`src/rtl/inst_queue.sv`:
```
// inst_queue: fetch-to-decode FIFO with flush and a fence.i prefetch hold.
module inst_queue #(
    parameter int          DEPTH        = 4,
    parameter int          PTR_BITS     = 2,
    parameter logic [31:0] FENCE_I_INST = 32'h0000100F
) (
    input  logic                clock,
    input  logic                reset,
    input  logic                flush,
    input  logic                in_valid,
    output logic                in_ready,
    input  logic [31:0]         in_pc,
    input  logic [31:0]         in_inst,
    input  logic [63:0]         in_num,
    output logic                out_valid,
    input  logic                out_ready,
    output logic [31:0]         out_pc,
    output logic [31:0]         out_inst,
    output logic [63:0]         out_num,
    output logic [PTR_BITS:0]   count,
    output logic                fence_i_done,
    output logic [31:0]         drop_count
);
    typedef enum logic {RUN, HOLD} state_t;
    state_t state, state_next;
    logic [PTR_BITS-1:0] head, tail;
    logic [31:0] pc_mem [DEPTH];
    logic [31:0] inst_mem [DEPTH];
    logic [63:0] num_mem [DEPTH];
    logic enq, deq, fence_enq, fence_deq;

    always_comb begin
        out_valid  = (count != '0) && !flush;
        in_ready   = (count < (PTR_BITS+1)'(DEPTH)) && (state == RUN) && !flush;
        out_pc     = pc_mem[head];
        out_inst   = inst_mem[head];
        out_num    = num_mem[head];
        enq        = in_valid && in_ready;
        deq        = out_valid && out_ready;
        fence_enq  = enq && (in_inst == FENCE_I_INST);
        fence_deq  = deq && (out_inst == FENCE_I_INST);
        state_next = flush ? RUN :
                     (state == RUN && fence_enq) ? HOLD :
                     (state == HOLD && fence_deq) ? RUN : state;
    end

    always_ff @(posedge clock) begin
        if (enq) begin
            pc_mem[tail]   <= in_pc;
            inst_mem[tail] <= in_inst;
            num_mem[tail]  <= in_num;
        end
    end

    // Flush wins over any handshake; it is already masked out of enq/deq.
    always_ff @(posedge clock or posedge reset) begin
        if (reset) begin
            head         <= '0;
            tail         <= '0;
            count        <= '0;
            state        <= RUN;
            fence_i_done <= 1'b0;
            drop_count   <= '0;
        end else if (flush) begin
            head         <= '0;
            tail         <= '0;
            count        <= '0;
            state        <= RUN;
            fence_i_done <= 1'b0;
            drop_count   <= drop_count + 32'(count);
        end else begin
            head         <= head + PTR_BITS'(deq);
            tail         <= tail + PTR_BITS'(enq);
            count        <= count + (PTR_BITS+1)'(enq) - (PTR_BITS+1)'(deq);
            state        <= state_next;
            fence_i_done <= fence_deq;
        end
    end
endmodule

```
`config.mk`:
```
export PLATFORM = ihp-sg13g2
export DESIGN_NAME = inst_queue
export DESIGN_NICKNAME = d
export VERILOG_FILES = /design/src/rtl/inst_queue.sv
export SDC_FILE = /design/constraint.sdc
export NUM_CORES = 1
export LEC_CHECK = 0
export ABC_AREA = 1
export BUFFER_PORTS_ARGS = -buffer_cell sg13g2_buf_4
export CAP_MARGIN = 20
export CELL_PAD_IN_SITES_DETAIL_PLACEMENT = 1
export CELL_PAD_IN_SITES_GLOBAL_PLACEMENT = 1
export CORE_MARGIN = 20
export CORE_UTILIZATION = 47
export DETAILED_ROUTE_END_ITERATION = 10
export GPL_TIMING_DRIVEN = 0
export PLACE_DENSITY = 0.95
export SLEW_MARGIN = 20
export SYNTH_ARGS = -nofsm -noshare
export SYNTH_HDL_FRONTEND = slang
export SYNTH_SLANG_ARGS = --single-unit
```
`constraint.sdc`:
```
create_clock -name clock -period 1.9 [get_ports clock]
set_input_delay 0.095 -clock clock [delete_from_list [all_inputs] [get_ports clock]]
set_output_delay 0.095 -clock clock [all_outputs]
set_load 0.01 [all_outputs]
```
# Word level (Yosys, flattened, before mapping)

Memory sizes are Yosys's and may differ from the RTL's.
Index checks and enable logic that the tools add are counted.
W data, S select, Z words.

Add/subtract/negate cells: 5
Magnitude comparators: 1
Equal/unequal tests: 2
Mux-type cells: 9
Bitwise logic cells: 1
Reduce and logical (&&, ||, !) cells: 12

Operators with widths:

| kind                   | number |
|---|---|
| $eq A32 B13 Y1 const B | 2 |
| $add A32 B3 Y32        | 1 |
| $logic_and A1 B1 Y1    | 9 |
| $mux W1                | 6 |
| $reduce_bool A3 Y1     | 2 |
| $add A2 B1 Y2          | 2 |
| $mux W2                | 2 |
| $add A3 B1 Y3          | 1 |
| $lt A3 B3 Y1 const B   | 1 |
| $mux W3                | 1 |
| $sub A3 B1 Y3          | 1 |
| $logic_not A1 Y1       | 1 |
| $not A1 Y1             | 1 |

Flip-flop bits (word level): 41
Memory bits (writable): 512
Bits of input ports: 133
Output and inout bits: 166
Word-level logic and storage cells: 39
Memories kept: 3

Memory list:

| name     | depth | width | rd ports | clocked after memory_dff | wr ports | RTL line | text |
|---|---|---|---|---|---|---|---|
| num_mem  | 4     | 64    | 1        | 0                        | 1        | 29       | `logic [63:0] num_mem [DEPTH];` |
| inst_mem | 4     | 32    | 1        | 0                        | 1        | 28       | `logic [31:0] inst_mem [DEPTH];` |
| pc_mem   | 4     | 32    | 1        | 0                        | 1        | 27       | `logic [31:0] pc_mem [DEPTH];` |

# Depth between registers and ports, before layout

Depth after elaboration: 8
Mapped depth: 12

# Worst setup path before layout

No wires, ideal clock.

Path kind: register to register
From: register count[0]
To: register drop_count[20]
Arrival: 1290 ps
Path slack: 492 ps
Stages on the path, launching flop included: 11
Buffers on the path: 2
Cells stage by stage: dfrbpq_1 -> buf_16 -> nand2_2 -> o21ai_1 -> nor2b_2 -> nor3_2 -> nand4_1 -> buf_4 -> nor3_2 -> nand3_1 -> nor2b_1

Word-level cells in the longest chain between the ends: 1

Ends and longest elaborated chain:

| element                | RTL line | text |
|---|---|---|
| start, declared        | 20       | `output logic [PTR_BITS:0] count,` |
| start signal, assigned | 74       | `count <= count + (PTR_BITS+1)'(enq) - (PTR_BITS+1)'(deq);` |
| $add A32 B3 Y32        | 70       | `drop_count <= drop_count + 32'(count);` |
| end signal, assigned   | 70       |  |
| end, declared          | 22       | `output logic [31:0] drop_count` |

Every way passes these cells.
A chain may end at the register's enable or synchronous reset.

# Final worst setup path

From: input port flush
To: register state

Word-level cells in the longest chain between the ends: 7
Elaborated cells on any way between the ends: 12
Classes of those cells: mux (2); reduce/logical (10)

Ends and longest elaborated chain:

| element              | RTL line | text |
|---|---|---|
| start, declared      | 9        | `input logic flush,` |
| $logic_not A1 Y1     | 33, 34   |  |
| $logic_and A1 B1 Y1  | 34       | `in_ready = (count < (PTR_BITS+1)'(DEPTH)) && (state == RUN) && !flush;` |
| $logic_and A1 B1 Y1  | 38       | `enq = in_valid && in_ready;` |
| $logic_and A1 B1 Y1  | 40       | `fence_enq = enq && (in_inst == FENCE_I_INST);` |
| $logic_and A1 B1 Y1  | 43       | `(state == RUN && fence_enq) ? HOLD :` |
| $mux W1              | 43       |  |
| $mux W1              | 64       | `end else if (flush) begin` |
| end signal, assigned | 75       | `state <= state_next;` |
| end, declared        | 25       | `state_t state, state_next;` |

Several ways; a longest one is shown, not always the timed one.

==> impl_metrics.tcl <==
set metrics [dict create \
    clk_pin_slew_worst_paths_ns 0.03 \
    tap_cells 0 \
    antenna_found_initial 1 \
    insertion_delay_ns 0.35 \
    place_ws_ns -0.816 \
    wl_per_cell_um 45.4 \
    rows 81 \
    avgSynthCellArea_um2 16.4 \
    cp_max_fo 8 \
    clockRootBuffer "buf_16" \
    io-pin-count 299 \
    layout_commonest_cell "nand2_1" \
    grt_pass1_vias 27033 \
    drv_fanout 1 \
    dr.pass1.iters 5 \
    dp_hpwl_mm 101 \
    crit_path_start "flush" \
    slew_viol_final 0 \
    hold_path_class "input port to flop" \
    ff_latch_area_um2 27100 \
    grt-ovfl-total 0 \
    clockBufferDepth 3 \
    fmax_mhz 504 \
    drv_cap 0 \
    worstPathRequired_ns 2.13 \
    syn2layout_area_growth_pct 40.7 \
    finalWeightedCongestion 0.514 \
    yosys_register_bits 553 \
    tightest_slew_ns 0.503 \
    first_iter_violations 3330 \
    dr_total_vias 28490 \
    postSynthCellCount 2764 \
    fin_ws_ns -0.0854 \
    yosysUniqueCellTypes 26 \
    power_frac_comb_pct 13.6 \
    clock_skew_ns 0.0252 \
    syn-cell-area_um2 45400 \
    violations "max-fanout violations, negative setup slack" \
    drive_gt1_share_pct 18.1 \
    r2r_slack_ns -0.06 \
    end_kind "flop" \
    cts.htree.levels 4 \
    grtUsageTotal_pct 17.4 \
    cts_tree "built" \
    dp.cells 3772 \
    stdcell_count 4019 \
    setup_violations 2 \
    start_util_pct 47.8 \
    critPathLaunchType "input port" \
    layout_common_cells "798 x nand2_1, 551 x dfrbpq_1, 527 x o21ai_1" \
    rsz0062_at_grt "true" \
    cts_buffers 87 \
    viasPerCell 7.09 \
    core-area_um2 94900 \
    worstSetupPathType "input port to flop" \
    ys_seq_area_share_pct 59.7 \
    grt_first_pass_wirelength_mm 240 \
    fp.dieW_um 351 \
    drc 0 \
    yosysWarnings 1 \
    fin_setup_tns_ns -0.0965 \
    cts_num_sinks 553 \
    nNetsFinal 4141 \
    switching_power_uw 8040 \
    max_slew_margin_pct 79.9 \
    num-fill-cells 5823 \
    pwr-share-seq_pct 53.7 \
    drt_wl_total_mm 182 \
    grt_max_degree 17 \
    drt.antenna.violating_nets 0 \
    final_hold_viol_count 0 \
    intPower_uw 27800 \
    crit_path_end "state" \
    status "finished, violations left" \
    fp.dieH_um 351 \
    switching_share_pct 22.4 \
    ir_drop_mv 12.2 \
    r2r_end "state" \
    leakagePower_uw 2.01 \
    fin_crit_sh_pct 104 \
    fin_crit_ns 1.99 \
    crit_arrival_ns 2.21 \
    clkPwrFrac_pct 32.7 \
    multi_input_area_um2 15800 \
    dieArea_um2 123000 \
    ff2ff_path_depth 12 \
    powerDensity_nw_per_um2 561 \
    r2r-start "head[1]" \
    port_buffers 297 \
]
-- registers in the layout (all words and copies together) (netlist names) --
name	flops
pc_mem	128
head	2
num_mem	256
inst_mem	128
count	3
tail	2
drop_count	32
fence_i_done	1
state	1
-- kinds of logic after synthesis --
group	after synthesis	share of synthesized area, %
and+or+nand+nor	900	14.9
AOI/OAI and AO/OA	908	18.6
buffers and inverters	377	5.92
xor gates and xnor gates	25	0.800
DFF	553	59.7
other	1	0.0160
-- worst min path at each step --
stage,to,cells past startpoint,startpoint
floorplan,head[0],2,out_ready
global placement,drop_count[31],1,drop_count[31]
detailed placement,drop_count[31],1,drop_count[31]
CTS,num_mem[3][19],3,in_num[19]
global route,num_mem[3][12],3,in_num[12]
finish,inst_mem[0][17],3,in_inst[17]
-- what timing repair did --
item,in CTS,in global routing
setup buffers,9,22
pin swaps,20,37
endpoints found under the setup margin,443,477
hold endpoints to repair,371,12
hold buffers,113,6
gates resized for setup,234,194
cloned,0,0
-- worst max-delay path, stage by stage --
cell and delay, ns:
dlygate4sd3_1 0.38, buf_1 0.13, buf_2 0.12, buf_1 0.19, o21ai_1 0.27, nand2_2 0.17, nor2_1 0.11, nand4_1 0.15
buf_4 0.14, nor2b_1 0.07, nand3_1 0.19, nand2_1 0.13, nand2_1 0.06
-- cell usage after synthesis, drive strengths merged --
library cell    n  area (um2)
nand2         807        5870
xnor2          15         218
a22oi         120        1300
nor2           23         178
tiehi           1        7.26
xor2           10         145
and3            2        25.4
a21oi         261        2370
nor3           15         165
nor4            8        87.1
dfrbpq        553       27100
inv           168         914
o21ai         527        4780
nor2b          12         116
nand4          14         152
or2             1        9.07
nand3b          1        12.7
nand3          17         154
buf           209        1770
-- final cells by class --
cell class                      count  area share (%)
Sequential cell                   553            42.4
Multi-Input combinational cell   1833            24.7
Timing Repair Buffer              647            14.7
Clock buffer                       98            6.96
Tie cell                          512            5.82
Buffer                            206            3.87
Inverter                          168            1.46
Clock inverter                      1         0.00853
Antenna cell                        1         0.00853
-- layer usage --
metal   GRT usage, %  wire length [um]
Metal5        0.0750              1070
Metal4          4.06             26300
Metal3          22.9             66000
Metal2          45.4             89100
-- power by group through the flow --
| stage | logic, uW | registers (uW) | clock network, uW |
|---|---|---|---|
| 2_1_floorplan | 1970 | 18900 | 0 |
| 3_3_place_gp | 3500 | 19000 | 0 |
| 3_5_place_dp | 3780 | 19100 | 0 |
| 4_1_cts | 4250 | 19100 | 11300 |
| 5_1_grt | 5190 | 19300 | 12000 |
| 6_report | 4870 | 19300 | 11700 |
-- through the flow --
stage	total power [uW]	hold slack (ns)	instance area (um2)	utilization, %
floorplan	20900	0.228	49100	-
global placement	22500	0.272	53400	56.2
detailed placement	22900	0.280	54800	57.8
CTS	34600	0.0000537	62300	65.6
global route	36500	0.00385	63800	67.2
finish	35800	0.0533	63800	67.2
Note: power is estimated with default switching activity, not from simulation.
